==> src/rtl/simple_dualportram_arbiter.sv <==
// Round-robin arbiter sharing one RAM access port between two req/done requesters.
// Each grant becomes a single write or read; out-of-range addresses complete with err and never reach the RAM.
module simple_dualportram_arbiter #(
  parameter int WIDTH = 32,
  parameter int DEPTH = 10,
  parameter int WORDS = 1024
) (
  input  logic             clk,
  input  logic             reset,
  input  logic             req0,
  input  logic             req1,
  input  logic             we0,
  input  logic             we1,
  input  logic [31:0]      addr0,
  input  logic [31:0]      addr1,
  input  logic [WIDTH-1:0] wdata0,
  input  logic [WIDTH-1:0] wdata1,
  output logic [WIDTH-1:0] rdata0,
  output logic [WIDTH-1:0] rdata1,
  output logic             done0,
  output logic             done1,
  output logic             err0,
  output logic             err1,
  output logic [31:0]      mem_address,
  output logic [WIDTH-1:0] mem_din,
  output logic             mem_we,
  output logic             mem_oe,
  input  logic [WIDTH-1:0] mem_dout
);

  localparam logic [1:0] S_IDLE   = 2'd0;
  localparam logic [1:0] S_ISSUE  = 2'd1;
  localparam logic [1:0] S_RDWAIT = 2'd2;

  // Never let an address past the physical RAM through, even if WORDS is misconfigured.
  localparam logic [63:0] RAM_SPAN = 64'd1 << DEPTH;
  localparam logic [63:0] LIMIT    = (64'(WORDS) < RAM_SPAN) ? 64'(WORDS) : RAM_SPAN;

  function automatic logic addr_in_range(input logic [31:0] a);
    return {32'd0, a} < LIMIT;
  endfunction

  logic [1:0]       state;
  logic             last;
  logic             gnt_port;
  logic             gnt_we;
  logic             gnt_oor;

  logic             elig0;
  logic             elig1;
  logic             pick;
  logic             pick_we;
  logic             pick_ok;
  logic [31:0]      pick_addr;
  logic [WIDTH-1:0] pick_wdata;

  // A requester still showing done is lowering req, so it must not be re-granted yet.
  always_comb begin
    elig0      = req0 && !done0;
    elig1      = req1 && !done1;
    pick       = (elig0 && elig1) ? !last : elig1;
    pick_we    = pick ? we1 : we0;
    pick_addr  = pick ? addr1 : addr0;
    pick_wdata = pick ? wdata1 : wdata0;
    pick_ok    = addr_in_range(pick_addr);
  end

  always_ff @(posedge clk or negedge reset) begin
    if (!reset) begin
      state       <= S_IDLE;
      last        <= 1'b1;
      gnt_port    <= 1'b0;
      gnt_we      <= 1'b0;
      gnt_oor     <= 1'b0;
      rdata0      <= '0;
      rdata1      <= '0;
      done0       <= 1'b0;
      done1       <= 1'b0;
      err0        <= 1'b0;
      err1        <= 1'b0;
      mem_address <= '0;
      mem_din     <= '0;
      mem_we      <= 1'b0;
      mem_oe      <= 1'b0;
    end else begin
      done0  <= 1'b0;
      done1  <= 1'b0;
      err0   <= 1'b0;
      err1   <= 1'b0;
      mem_we <= 1'b0;
      mem_oe <= 1'b0;
      case (state)
        S_IDLE: begin
          if (elig0 || elig1) begin
            gnt_port    <= pick;
            gnt_we      <= pick_we;
            gnt_oor     <= !pick_ok;
            last        <= pick;
            mem_address <= pick_addr;
            mem_din     <= pick_wdata;
            mem_we      <= pick_we && pick_ok;
            mem_oe      <= !pick_we && pick_ok;
            state       <= S_ISSUE;
          end
        end
        S_ISSUE: begin
          if (!gnt_oor && !gnt_we) begin
            state <= S_RDWAIT;
          end else begin
            state <= S_IDLE;
            if (gnt_port) begin
              done1 <= 1'b1;
              err1  <= gnt_oor;
            end else begin
              done0 <= 1'b1;
              err0  <= gnt_oor;
            end
          end
        end
        S_RDWAIT: begin
          state <= S_IDLE;
          if (gnt_port) begin
            rdata1 <= mem_dout;
            done1  <= 1'b1;
          end else begin
            rdata0 <= mem_dout;
            done0  <= 1'b1;
          end
        end
        default: state <= S_IDLE;
      endcase
    end
  end

endmodule

==> config.mk <==
export PLATFORM = ihp-sg13g2
export DESIGN_NAME = simple_dualportram_arbiter
export DESIGN_NICKNAME = d
export VERILOG_FILES = /design/src/rtl/simple_dualportram_arbiter.sv
export SDC_FILE = /design/constraint.sdc
export NUM_CORES = 1
export LEC_CHECK = 0
export BUFFER_PORTS_ARGS = -buffer_cell sg13g2_buf_2
export CAP_MARGIN = 20
export CORE_MARGIN = 30
export CORE_UTILIZATION = 33
export DETAILED_ROUTE_END_ITERATION = 10
export HOLD_SLACK_MARGIN = 0.1
export PLACE_DENSITY = 0.65
export SYNTH_ARGS = -nofsm -noshare
export SYNTH_HDL_FRONTEND = slang
export SYNTH_SLANG_ARGS = --single-unit
==> constraint.sdc <==
create_clock -name clk -period 1.6 [get_ports clk]
set_input_delay 0.16 -clock clk [delete_from_list [all_inputs] [get_ports clk]]
set_output_delay 0.16 -clock clk [all_outputs]
set_load 0.005 [all_outputs]
==> ihp-sg13g2_excerpts/config.mk <==
# Some lines of ihp-sg13g2/config.mk
# The design's config.mk overrides what is set with ?=.
export DONT_USE_CELLS += \
sg13g2_lgcp_1 \
sg13g2_sighold \
sg13g2_slgcp_1 \
sg13g2_dfrbp_2
export CORE_MARGIN ?= 17.5
export PLACE_DENSITY ?= 0.65
export MIN_ROUTING_LAYER    ?= Metal2
export MAX_ROUTING_LAYER    ?= Metal5
==> ihp-sg13g2_excerpts/tech.lef <==
# Some lines of ihp-sg13g2/lef/sg13g2_tech.lef
LAYER Metal2
  TYPE ROUTING ;
  DIRECTION VERTICAL ;
  PITCH 0.48 ;
  WIDTH 0.20 ;
END Metal2
LAYER Metal3
  TYPE ROUTING ;
  DIRECTION HORIZONTAL ;
  PITCH 0.42 ;
  WIDTH 0.20 ;
END Metal3
LAYER Metal4
  TYPE ROUTING ;
  DIRECTION VERTICAL ;
  PITCH 0.48 ;
  WIDTH 0.20 ;
END Metal4
LAYER Metal5
  TYPE ROUTING ;
  DIRECTION HORIZONTAL ;
  PITCH 0.42 ;
  WIDTH 0.20 ;
END Metal5
# Some lines of ihp-sg13g2/lef/sg13g2_stdcell.lef
SITE CoreSite
  CLASS CORE ;
  SIZE 0.48 BY 3.78 ;
END CoreSite
==> ihp-sg13g2_excerpts/setRC.tcl <==
# Some lines of ihp-sg13g2/setRC.tcl
# Resistance in kohm and capacitance in pF, per um of wire. Final timing uses extracted values instead.
set_layer_rc -layer Metal2 -resistance 2.53519E-03 -capacitance 1.69121E-04
set_layer_rc -layer Metal3 -resistance 1.54329E-03 -capacitance 1.82832E-04
set_layer_rc -layer Metal4 -resistance 6.31424E-04 -capacitance 1.66454E-04
set_layer_rc -layer Metal5 -resistance 6.84051E-04 -capacitance 8.57431E-05
set_wire_rc -signal -resistance 2.07259E-03 -capacitance 1.73072E-04
set_wire_rc -clock -resistance 2.48603E-03 -capacitance 1.44812E-04
==> ihp-sg13g2_excerpts/cells.lib <==
/* Parts of the Liberty data used for synthesis and timing (excerpt, values as in the source).
   Cells: for some kinds of gate, the type with the most total area after synthesis of the first
   run. It also covers part of the worst setup path after layout of the first run. Some of that
   path's arcs have their delay table, with only the index points near the path's slews and loads.
   Of an arc's conditions, only those that set its delay on the path are kept. Other cells,
   attributes and tables are omitted. */
/* ihp-sg13g2/lib/sg13g2_stdcell_typ_1p20V_25C.lib */
library (sg13g2_stdcell_typ_1p20V_25C) {
  delay_model : table_lookup;
  capacitive_load_unit (1,pf);
  leakage_power_unit : "1pW";
  time_unit : "1ns";
  voltage_unit : "1V";
  nom_temperature : 25;
  nom_voltage : 1.2;
  operating_conditions (sg13g2_stdcell_typ_1p20V_25C) {
    process : 1;
    temperature : 25;
    voltage : 1.2;
  }
  lu_table_template (TIMING_DELAY_7x7ds1) {
    variable_1 : input_net_transition;
    variable_2 : total_output_net_capacitance;
  }
  cell (sg13g2_a21oi_1) {
    area : 9.072;
    cell_leakage_power : 114.477;
    pin (Y) {
      direction : "output";
      function : "!((A1*A2)+B1)";
    }
    pin (A1) {
      direction : "input";
      capacitance : 0.00301392;
    }
    pin (A2) {
      direction : "input";
      capacitance : 0.00304949;
    }
    pin (B1) {
      direction : "input";
      capacitance : 0.00287829;
    }
  }
  cell (sg13g2_buf_8) {
    area : 23.5872;
    cell_leakage_power : 692.69;
    pin (X) {
      direction : "output";
      function : "A";
      timing () {
        related_pin : "A";
        timing_sense : positive_unate;
        timing_type : combinational;
        cell_rise (TIMING_DELAY_7x7ds1) {
          index_1 ("0.174, 0.3294");
          index_2 ("0.001, 0.1872, 0.312");
          values ( \
            "0.118276, 0.194256, 0.23788", \
            "0.153844, 0.234287, 0.277558" \
          );
        }
      }
    }
    pin (A) {
      direction : "input";
      capacitance : 0.00856578;
    }
  }
  cell (sg13g2_dfrbpq_1) {
    area : 48.9888;
    cell_leakage_power : 510.516;
    pin (Q) {
      direction : "output";
      function : "IQ";
      timing () {
        related_pin : "CLK";
        timing_sense : non_unate;
        timing_type : rising_edge;
        cell_fall (TIMING_DELAY_7x7ds1) {
          index_1 ("0.0186, 0.0966");
          index_2 ("0.001, 0.0234");
          values ( \
            "0.154285, 0.209118", \
            "0.191894, 0.246853" \
          );
        }
      }
    }
    pin (CLK) {
      direction : "input";
      capacitance : 0.00276968;
    }
    pin (D) {
      direction : "input";
      capacitance : 0.00141962;
    }
    pin (RESET_B) {
      direction : "input";
      capacitance : 0.00508666;
    }
    ff (IQ,IQN) {
      clear : "RESET_B'";
      clocked_on : "CLK";
      next_state : "D";
    }
  }
  cell (sg13g2_mux2_1) {
    area : 18.144;
    cell_leakage_power : 246.339;
    pin (X) {
      direction : "output";
      function : "(!S*A0)+(S*A1)";
      timing () {
        related_pin : "A1";
        timing_sense : positive_unate;
        timing_type : combinational;
        cell_fall (TIMING_DELAY_7x7ds1) {
          index_1 ("0.0186, 0.0966, 0.174");
          index_2 ("0.001, 0.0234, 0.039");
          values ( \
            "0.0969935, 0.171768, 0.209285", \
            "0.128675, 0.204437, 0.242149", \
            "0.152699, 0.230586, 0.268573" \
          );
        }
      }
      timing () {
        related_pin : "S";
        timing_sense : negative_unate;
        timing_type : combinational;
        when : "(A0 * !A1)";
        cell_fall (TIMING_DELAY_7x7ds1) {
          index_1 ("0.0186, 0.0966, 0.174, 0.3294");
          index_2 ("0.001, 0.0234");
          values ( \
            "0.138607, 0.204684", \
            "0.171992, 0.237997", \
            "0.193266, 0.259153", \
            "0.223782, 0.289763" \
          );
        }
      }
    }
    pin (A0) {
      direction : "input";
      capacitance : 0.00278055;
    }
    pin (A1) {
      direction : "input";
      capacitance : 0.00288461;
    }
    pin (S) {
      direction : "input";
      capacitance : 0.00505031;
    }
  }
  cell (sg13g2_nand2b_1) {
    area : 9.072;
    pin (Y) {
      direction : "output";
      function : "!(!A_N*B)";
      timing () {
        related_pin : "A_N";
        timing_sense : positive_unate;
        timing_type : combinational;
        cell_fall (TIMING_DELAY_7x7ds1) {
          index_1 ("0.0186, 0.0966");
          index_2 ("0.001, 0.0234, 0.039");
          values ( \
            "0.0626503, 0.158686, 0.222765", \
            "0.0948581, 0.191487, 0.25572" \
          );
        }
      }
    }
    pin (A_N) {
      direction : "input";
      capacitance : 0.00224218;
    }
    pin (B) {
      direction : "input";
      capacitance : 0.00302537;
    }
  }
  cell (sg13g2_nor4_1) {
    area : 10.8864;
    cell_leakage_power : 99.7618;
    pin (Y) {
      direction : "output";
      function : "!(A+B+C+D)";
    }
    pin (A) {
      direction : "input";
      capacitance : 0.00298675;
    }
    pin (B) {
      direction : "input";
      capacitance : 0.003003;
    }
    pin (C) {
      direction : "input";
      capacitance : 0.00297233;
    }
    pin (D) {
      direction : "input";
      capacitance : 0.00283259;
    }
  }
  cell (sg13g2_o21ai_1) {
    area : 9.072;
    pin (Y) {
      direction : "output";
      function : "!((A1+A2)*B1)";
      timing () {
        related_pin : "A1";
        timing_sense : negative_unate;
        timing_type : combinational;
        cell_rise (TIMING_DELAY_7x7ds1) {
          index_1 ("0.0186, 0.0966");
          index_2 ("0.001, 0.0234, 0.039");
          values ( \
            "0.0668415, 0.223627, 0.330984", \
            "0.0953483, 0.256032, 0.363672" \
          );
        }
      }
    }
    pin (A1) {
      direction : "input";
      capacitance : 0.00337155;
    }
    pin (A2) {
      direction : "input";
      capacitance : 0.0033406;
    }
    pin (B1) {
      direction : "input";
      capacitance : 0.00320963;
    }
  }
}
* Use of the excerpt's cells after synthesis of the first run
Cells by type:
- dfrbpq_1 | number 140, total area 6858.4 um^2
- mux2_1 | number 184, total area 3338.5 um^2
- buf_8 | number 9, total area 212.3 um^2
- nor4_1 | number 8, total area 87.1 um^2
- a21oi_1 | number 4, total area 36.3 um^2
- o21ai_1 | number 4, total area 36.3 um^2
- nand2b_1 | number 3, total area 27.2 um^2
- types not in the excerpt (20) | number 56, total area 740.2 um^2
- total | number 408, total area 11336.3 um^2

* Worst setup path after layout of the first run, arc by arc
Loads are pin plus wire capacitance. Wire resistance can move a delay away from a plain table lookup.
Start of the path: path type register to register, clock arrival at the launching flip-flop 0.3590 ns
Arc by arc:
- dfrbpq_1 | arc CLK -> Q, edges rise -> fall, input wire delay 0.0000 ns, input slew 0.0223 ns, output load 0.0099 pF, arc delay 0.1778 ns, arrival at the output 0.5368 ns
- nand2b_1 | arc A_N -> Y, edges fall -> fall, input wire delay 0.0000 ns, input slew 0.0389 ns, output load 0.0041 pF, arc delay 0.0843 ns, arrival at the output 0.6211 ns
- o21ai_1 | arc A1 -> Y, edges fall -> rise, input wire delay 0.0000 ns, input slew 0.0385 ns, output load 0.0172 pF, arc delay 0.1878 ns, arrival at the output 0.8090 ns
- buf_8 | arc A -> X, edges rise -> rise, input wire delay 0.0002 ns, input slew 0.1976 ns, output load 0.0508 pF, arc delay 0.1436 ns, arrival at the output 0.9527 ns
- buf_2 | arc A -> X, edges rise -> rise, input wire delay 0.0018 ns, input slew 0.0444 ns, output load 0.0467 pF, arc delay 0.1386 ns, arrival at the output 1.0931 ns
- mux2_1 | arc S -> X, edges rise -> fall, input wire delay 0.0003 ns, input slew 0.1020 ns, output load 0.0105 pF, arc delay 0.2014 ns, arrival at the output 1.2949 ns
- dlygate4sd3_1 | arc A -> X, edges fall -> fall, input wire delay 0.0002 ns, input slew 0.0552 ns, output load 0.0061 pF, arc delay 0.3969 ns, arrival at the output 1.6920 ns
- mux2_1 | arc A1 -> X, edges fall -> fall, input wire delay 0.0001 ns, input slew 0.0453 ns, output load 0.0026 pF, arc delay 0.1132 ns, arrival at the output 1.8053 ns
End of the path: data arrival time 1.8053 ns, data required time 1.8447 ns, slack 0.0394 ns

==> results.toml, run 1 <==
[global_routing]
grt_pass1_vias = 5889
grt_first_pass_wirelength_um = 49200
antenna_found_initial = 0
grt_max_degree = 17
grt_util_all_layers = 0.0748
grt.overflow.total = 0

[synthesis]
syn_inst = 408
avgSynthCellArea_um2 = 27.8
synth_nets = 574
synth_common_cells = "mux2_1 (184), dfrbpq_1 (140), buf_4 (10)"
synth_top_area_cell = "dfrbpq_1"
synth_area_leaders = "dfrbpq_1 (60%), mux2_1 (29%), buf_8 (1.9%)"
yosys_warnings = 1
synth_ff_type = "dfrbpq_1"
synth_seq_cells = 140
synth-seq-area-share = 0.605
synth_cell_types = 27
syn_area_mm2 = 0.0113
synth_top_area_share = 0.605
yosysMostFrequentCell = "mux2_1"

[clock_network]
cts-root-buf = "buf_8"
cts.clk_slew.worst_paths_ps = 30
numCtsBuffers = 49
clockBufferDepth = 3
cts_max_level = 5
clk_latency_ps = 370
cts_sinks = 140
cts_tree = "built"

[floorplan]
taps = 0
die-area_mm2 = 0.0602
start_util = 0.338
fp.dieW_um = 245
die_h_um = 245
core-area_mm2 = 0.0335
placementRows = 48
boundaryPins = 300

[routing]
wl_per_cell_um = 36.0
drtPass1Iterations = 4
drc_errors = 0
ant_nets = 0
wl_metal4_um = 923
drt_wl_total_um = 35000
wl_metal3_um = 16400
viasPerCell = 5.41
vias = 5257
drt-metal2-wl_um = 17700
drt-initial-drc-count = 284

[critical_path]
path_common_cell = "mux2_1"
critPathLaunchType = "register"
slowest_delay_ps = 400
path_class = "register to register"
cp.arrival_ps = 1810
crit_fanout = 8
worstPathRequired_ps = 1840
worstPathCellList = "nand2b_1 > o21ai_1 > buf_8 > buf_2 > mux2_1 > dlygate4sd3_1 > mux2_1"
end_kind = "register"
path_buf_inv = 3
cp_top_family = "buffers and inverters"
slowest_stage = "dlygate4sd3_1"

[final_layout]
fin_util = 0.547
nets = 1128
design_area_mm2 = 0.0183
multiInputGateArea_mm2 = 0.00398
nFillCells = 1629
area_growth_pct = 61.7
final_cells = 972
regArea_mm2 = 0.00686
n_antenna_cell = 0
drive_above_1_share = 0.389

[power]
p_per_area_mw_per_mm2 = 747
ir_drop_mv = 8.69
finalPower_mw = 13.7
p_leak_nw = 1160

[sta]
slew_violations = 0
worst_slew_pin_slew_ps = 256
fmax_mhz = 641
rsz0062_at_grt = "yes"
fin_crit_sh = 0.975
max_slew_margin = 0.898
finalHoldViolations = 0
clock-skew-final_ps = 7.28
fin_crit_ps = 1560
drv_fanout = 1
finalSetupViolCount = 0

[run_status]
violations = "fanout limit"
outcome = "finished, violations left"

[placed_design]
placed_area_mm2 = 0.0141
place_inst = 748
place_hpwl_um = 25700
place_congestion = 0.618
io_buffers = 299

[hold_path]
min_path_type = "primary input to register"

[job]
drv_cap = 0
tightest hold or removal path, delay by kind of cell:
family / cells / cell delay (ps)
multiplexers: 2 / 200
buffers and inverters: 1 / 50
layer usage:
metal	part of all wire	GRT usage
Metal3	0.47	0.127
Metal4	0.026	0.00263
Metal2	0.51	0.174
Metal5	0.00023	0
worst paths after layout:
check / startpoint / to / slack (ps) / cells after the start
worst max-delay path: done0$_DFF_PN0_ / mem_address[8]$_DFFE_PN0P_ / 40 / 7
worst min-delay path: wdata1[4] / mem_din[4]$_DFFE_PN0P_ / 110 / 3
worst max register to register: done0$_DFF_PN0_ / mem_address[8]$_DFFE_PN0P_ / 40 / 7
worst min register to register: mem_address[14]$_DFFE_PN0P_ / mem_address[14]$_DFFE_PN0P_ / 280 / 2
max in group asynchronous: reset / rdata1[3]$_DFFE_PN0P_ / 1060 / 3
min in group asynchronous: reset / mem_address[11]$_DFFE_PN0P_ / 170 / 2
cell type report:
class / instances / area share
clock buffers: 49 / 0.0821
repair buffers: 525 / 0.321
inverters: 6 / 0.00208
clock inverters: 12 / 0.00356
flip-flops and latches: 140 / 0.374
multi-input cells: 240 / 0.217
through the flow:
stage	hold WS, ps	setup TNS [ps]	worst slack (ps)
CTS	102	0	23.9
global route	101	-36.9	-32.7
global placement	279	0	284
finish	109	0	39.5
floorplan	257	0	578
detailed placement	281	0	272
power by group:
group | internal (mW) | switching (mW)
sequential | 5.98 | 0.313
combinational | 2.00 | 1.16
clock | 2.98 | 1.27
total | 11.0 | 2.74
registers in the layout (all words and copies together) (netlist names):
name,count
rdata1,32
mem_din,32
last,1
gnt_we,1
state,2
gnt_oor,1
done0,1
mem_oe,1
err0,1
done1,1
mem_address,32
rdata0,32
gnt_port,1
mem_we,1
err1,1
logic make-up after synthesis:
group,count (synthesis),share of synthesized area
muxes,192,0.309
and+or+nand+nor,37,0.0335
AOI/OAI and AO/OA,11,0.00927
DFF,140,0.605
buffers and inverters,28,0.0437
layout by cell type (no fill, tap or decap), drive strengths merged:
master         n
dlygate4sd3  158
a21oi          4
inv           18
a22oi          3
nand2          3
or2            2
and3           2
nand2b         3
and2           1
nand4          1
dlygate4sd2    1
nor4           8
buf          415
o21ai          4
and4           2
nor3           3
nor2b          5
nor2           7
dfrbpq       140
mux2         192
repair_timing:
action | 4_1_cts | 5_1_grt
endpoints found under the setup margin | 0 | 8
endpoints found under the hold margin | 130 | 0
hold buffers | 160 | 0
gates resized for setup | 0 | 9
setup buffers | 0 | 4
Power figures use the tool's default switching activity.
==> inputs of run 2 (changes only) <==
--- a/config.mk
+++ b/config.mk
@@ -11,7 +11,7 @@
 export CORE_UTILIZATION = 33
 export DETAILED_ROUTE_END_ITERATION = 10
 export HOLD_SLACK_MARGIN = 0.1
-export PLACE_DENSITY = 0.65
+export PLACE_DENSITY = 0.67
 export SYNTH_ARGS = -nofsm -noshare
 export SYNTH_HDL_FRONTEND = slang
 export SYNTH_SLANG_ARGS = --single-unit
==> constraint.sdc (replaced) <==
create_clock -name clk -period 1.3 [get_ports clk]
set_input_delay 0.13 -clock clk [delete_from_list [all_inputs] [get_ports clk]]
set_output_delay 0.13 -clock clk [all_outputs]
set_load 0.005 [all_outputs]
==> run 2 against run 1 <==
Effect of this change:
- the run still ends with fanout limit unresolved
- clock skew fell by 2.4 ps
- worst hold slack better by 75 ps
- register-to-register slack better by 80 ps
- cell area rose by 0.67%
- count of clock-buffer cells in the layout is the same
==> results.toml, run 2 (synthesized netlist as in run 1, its figures left out) <==
[clock_network]
cts.clk_slew.worst_paths_ps = 30
clk_latency_ps = 370
cts_tree = "built"
cts_max_level = 5
cts-root-buf = "buf_8"
cts_sinks = 140
clockBufferDepth = 3
numCtsBuffers = 49

[floorplan]
taps = 0
die_h_um = 245
placementRows = 48
core-area_mm2 = 0.0335
fp.dieW_um = 245
die-area_mm2 = 0.0602
boundaryPins = 300
start_util = 0.338

[placed_design]
placed_area_mm2 = 0.0142
place_congestion = 0.620
place_inst = 747
place_hpwl_um = 25900
io_buffers = 299

[critical_path]
cp.arrival_ps = 1450
end_kind = "register"
path_class = "primary input to register"
worstPathRequired_ps = 1540
critical_path_depth = 7
reg2reg_slack_ps = 120
slowest_delay_ps = 370
r2r-start = "done0$_DFF_PN0_"
reg2reg_to = "mem_address[30]$_DFFE_PN0P_"
critPathLaunchType = "primary input"
cp_top_family = "simple AND/OR/NAND/NOR gates"
slowest_stage = "dlygate4sd3_1"
path_buf_inv = 2
crit_fanout = 3
worstPathCellList = "dlygate4sd3_1 > buf_2 > nor4_1 > and4_1 > and4_2 > a22oi_1 > nor2b_2"
reg2regPathDepth = 7

[sta]
slew_violations = 0
fin_crit_sh = 0.935
tns_ps = 0
worst_slew_pin_slew_ps = 289
hold_ws_ps = 184
clock-skew-final_ps = 4.87
finalHoldViolations = 0
drv_fanout = 1
rsz0062_at_grt = "no"
fin_crit_ps = 1220
max_slew_margin = 0.885
fmax_mhz = 822
finalSetupViolCount = 0

[final_layout]
multiInputGateArea_mm2 = 0.00398
nets = 1128
n_antenna_cell = 0
final_cell_mix = "buf_2 (315), mux2_1 (184), dlygate4sd3_1 (163)"
design_area_mm2 = 0.0185
area_growth_pct = 62.8
regArea_mm2 = 0.00686
final_cells = 972
nFillCells = 1657
layout_commonest_cell = "buf_2"
drive_above_1_share = 0.401

[global_routing]
grt_first_pass_wirelength_um = 52300
grt_pass1_vias = 6084
grt_util_all_layers = 0.0800
antenna_found_initial = 0
grt.overflow.total = 0
grt_max_degree = 17

[routing]
wl_metal3_um = 17200
wl_per_cell_um = 38.5
wl_metal4_um = 1630
drt-metal2-wl_um = 18600
drt_wl_total_um = 37400
drtPass1Iterations = 4
ant_nets = 0
drc_errors = 0
vias = 5539
viasPerCell = 5.70
drt-initial-drc-count = 288

[hold_path]
hold_depth = 4
holdPathEnd = "state[0]$_DFFE_PN0P_"
min_path_type = "primary input to register"
holdCritStartpoint = "req1"

[power]
p_leak_nw = 1150
sw_frac_of_total = 0.204
p_per_area_mw_per_mm2 = 913
power_frac_seq = 0.460
switching_power_mw = 3.43
combPwrFrac = 0.228
intPower_mw = 13.4
ir_drop_mv = 11.6
pwr-share-clk = 0.312

[run_status]
violations = "fanout limit"
outcome = "finished, violations left"

[job]
drv_cap = 0
run 2: worst reg2reg max path: stages (launching register included):
cell and delay [ps]:
dfrbpq_1 180, nand2b_1 90, o21ai_1 90, buf_2 110
buf_8 100, buf_1 150, mux2_1 210, mux2_1 130
run 2: what timing repair did:
action,in CTS,in global routing
hold buffers,162,1
resized for setup,0,4
setup buffers,0,1
endpoints found under the hold margin,134,1
endpoints found under the setup margin,0,29
run 2: final cells by class:
type / instances / share of cell area
Inverter: 6 / 0.00206
Timing Repair Buffer: 525 / 0.325
Sequential cell: 140 / 0.372
Clock buffer: 49 / 0.0815
Multi-Input combinational cell: 240 / 0.216
Clock inverter: 12 / 0.00354
run 2: metrics by stage:
step / setup slack [ps] / total power [mW] / util
after floorplan: 278 / 9.70 / -
after global placement: 45.0 / 11.3 / 0.423
after detailed placement: 31.4 / 11.3 / 0.423
after CTS: 24.4 / 16.9 / 0.549
after global routing: 46.0 / 17.5 / 0.550
final: 84.1 / 16.9 / 0.550
run 2: power groups by stage:
stage / logic (mW) / clock network, mW / registers (mW)
2_1_floorplan: 1.97 / 0 / 7.73
3_3_place_gp: 3.47 / 0 / 7.79
3_5_place_dp: 3.51 / 0 / 7.78
4_1_cts: 3.80 / 5.31 / 7.76
5_1_grt: 4.12 / 5.51 / 7.87
6_report: 3.84 / 5.25 / 7.76
run 2: worst max path at each step:
stage	from	endpoint	slack, ps
final	addr0[20]	mem_we$_DFF_PN0_	80
after global routing	done0$_DFF_PN0_	mem_address[30]$_DFFE_PN0P_	50
after CTS	done0$_DFF_PN0_	mem_din[0]$_DFFE_PN0P_	20
after detailed placement	req0	mem_address[0]$_DFFE_PN0P_	30
after global placement	req0	mem_address[31]$_DFFE_PN0P_	40
after floorplan	done0$_DFF_PN0_	mem_address[25]$_DFFE_PN0P_	280
run 2: layer usage:
layer,global-route usage,vias up,share of wire
Metal5,0,-,0
Metal4,0.00539,0,0.044
Metal3,0.132,188,0.46
Metal2,0.189,2646,0.50
Metal1,-,2705,-
==> inputs of run 3 (changes only) <==
--- a/config.mk
+++ b/config.mk
@@ -11,7 +11,6 @@
 export CORE_UTILIZATION = 33
 export DETAILED_ROUTE_END_ITERATION = 10
 export HOLD_SLACK_MARGIN = 0.1
-export PLACE_DENSITY = 0.67
 export SYNTH_ARGS = -nofsm -noshare
 export SYNTH_HDL_FRONTEND = slang
 export SYNTH_SLANG_ARGS = --single-unit
==> run 3 against run 2 <==
Effect of this change:
- the run still ends with fanout limit unresolved
- cell area increased by 0.20%
- sequential share of layout area decreased by 0.073 points
- clock power decreased by 1%
- count of clock-buffer cells in the layout unchanged
- routed wire length decreased by 2.8%
- maximum frequency decreased by 1.0%
- worst hold slack improved by 64 ps
- sequential power about the same
- via count decreased by 1.5%
- largest cell class unchanged
==> results.toml, run 3 (synthesized netlist as in run 1, its figures left out) <==
[critical_path]
path_buf_inv = 2
r2r-start = "done0$_DFF_PN0_"
end_kind = "register"
path_class = "register to register"
reg2regPathDepth = 6
reg2reg_to = "mem_din[30]$_DFFE_PN0P_"
slowest_delay_ps = 200
path_common_cell = "mux2_1"
slowest_stage = "mux2_1"
worstPathRequired_ps = 1550
critPathLaunchType = "register"
cp_top_family = "buffers and inverters"
crit_fanout = 8
worstPathCellList = "nand2b_1 > o21ai_1 > buf_4 > buf_2 > mux2_1 > mux2_1"
reg2reg_slack_ps = 70
cp.arrival_ps = 1470

[global_routing]
grt_util_all_layers = 0.0781
grt_pass1_vias = 6100
antenna_found_initial = 0
grt_first_pass_wirelength_um = 51400
grt.overflow.total = 0
grt_max_degree = 17

[clock_network]
clockBufferDepth = 3
numCtsBuffers = 49
cts_max_level = 5
cts_setup_buffers = 0
cts.clk_slew.worst_paths_ps = 30
cts-root-buf = "buf_8"
cts_sinks = 140
clk_latency_ps = 370
cts_tree = "built"

[sta]
finalHoldViolations = 0
clock-skew-final_ps = 11.0
hold_ws_ps = 249
slew_violations = 0
drv_fanout = 1
fin_crit_sh = 0.945
fin_crit_ps = 1230
rsz0062_at_grt = "yes"
worst_slew_pin_slew_ps = 309
finalSetupViolCount = 0
max_slew_margin = 0.877
fmax_mhz = 814

[routing]
ant_nets = 0
drt-initial-drc-count = 244
drtPass1Iterations = 4
drc_errors = 0
viasPerCell = 5.63
drt_wl_total_um = 36300
vias = 5458
wl_per_cell_um = 37.5

[floorplan]
taps = 0
core-area_mm2 = 0.0335
start_util = 0.338
die_h_um = 245
boundaryPins = 300
fp.dieW_um = 245
die-area_mm2 = 0.0602
placementRows = 48

[hold_path]
holdCritStartpoint = "req1"
hold_depth = 5
min_path_type = "primary input to register"
holdPathEnd = "gnt_port$_DFFE_PN0P_"

[job]
drv_cap = 0

[power]
finalPower_mw = 16.7
pwr-share-clk = 0.311
p_per_area_mw_per_mm2 = 904
p_leak_nw = 1150
ir_drop_mv = 11.0
switching_power_mw = 3.36
sw_frac_of_total = 0.201
combPwrFrac = 0.224
intPower_mw = 13.4
power_frac_seq = 0.465

[final_layout]
nFillCells = 1628
final_cell_mix = "buf_2 (313), mux2_1 (184), dlygate4sd3_1 (164)"
drive_above_1_share = 0.405
design_area_mm2 = 0.0185
multiInputGateArea_mm2 = 0.00398
area_growth_pct = 63.1
fin_util = 0.551
nets = 1126
regArea_mm2 = 0.00686
n_antenna_cell = 0
layout_commonest_cell = "buf_2"

[placed_design]
place_hpwl_um = 25900
place_congestion = 0.614
placed_area_mm2 = 0.0142
io_buffers = 299

[run_status]
outcome = "finished, violations left"
violations = "fanout limit"
run 3: cell count changes in the layout (fill, tap and decap cells not counted):
cell / before / now
buf_4: 2 / 6
buf_1: 37 / 31
buf_2: 315 / 313
dlygate4sd3_1: 163 / 164
buf_8: 41 / 42
run 3: routing by layer:
metal   GRT usage  wire length [µm]  up-vias
Metal2      0.181             17800     2619
Metal5          0                 0        -
Metal4    0.00220              1230        0
Metal3      0.134             17300      133
Metal1          -                 -     2706
run 3: cell type report:
cell class                 count  share of cell area
clock buffer                  49              0.0813
clock inverter                12             0.00353
inverter                       6             0.00206
multi-input combinational    240               0.215
sequential                   140               0.371
timing repair buffer         523               0.327
run 3: worst max-delay path by stage:
| stage | endpoint | cells after the start | startpoint |
|---|---|---|---|
| global route | mem_din[30]$_DFFE_PN0P_ | 6 | done0$_DFF_PN0_ |
| floorplan | mem_address[25]$_DFFE_PN0P_ | 7 | done0$_DFF_PN0_ |
| CTS | mem_din[18]$_DFFE_PN0P_ | 6 | done0$_DFF_PN0_ |
| detailed placement | mem_address[10]$_DFFE_PN0P_ | 7 | done0$_DFF_PN0_ |
| global placement | mem_address[21]$_DFFE_PN0P_ | 7 | done0$_DFF_PN0_ |
| finish | mem_din[30]$_DFFE_PN0P_ | 6 | done0$_DFF_PN0_ |
run 3: timing repair:
action	CTS	global route
gates resized for setup	0	2
hold endpoints to repair	133	2
setup endpoints to repair	0	27
hold buffers	162	2
run 3: worst min-delay path, delay by kind of cell:
kind	cells	cell delay, ps
AOI/OAI and AO/OA	2	140
buffers and inverters	2	220
and+or+nand+nor	1	80
run 3: power groups by stage:
| stage | Combinational [mW] | Sequential (mW) | Clock [mW] |
|---|---|---|---|
| floorplan | 1.97 | 7.73 | 0 |
| global placement | 3.40 | 7.80 | 0 |
| detailed placement | 3.45 | 7.78 | 0 |
| CTS | 3.73 | 7.77 | 5.29 |
| global route | 4.04 | 7.86 | 5.53 |
| finish | 3.75 | 7.77 | 5.20 |
run 3: metrics by stage:
step,instances,TNS [ps],setup slack (ps)
finish,970,0,71.8
global route,970,-96.4,-22.7
CTS,968,0,76.4
detailed placement,745,0,75.7
global placement,745,0,103
floorplan,408,0,278
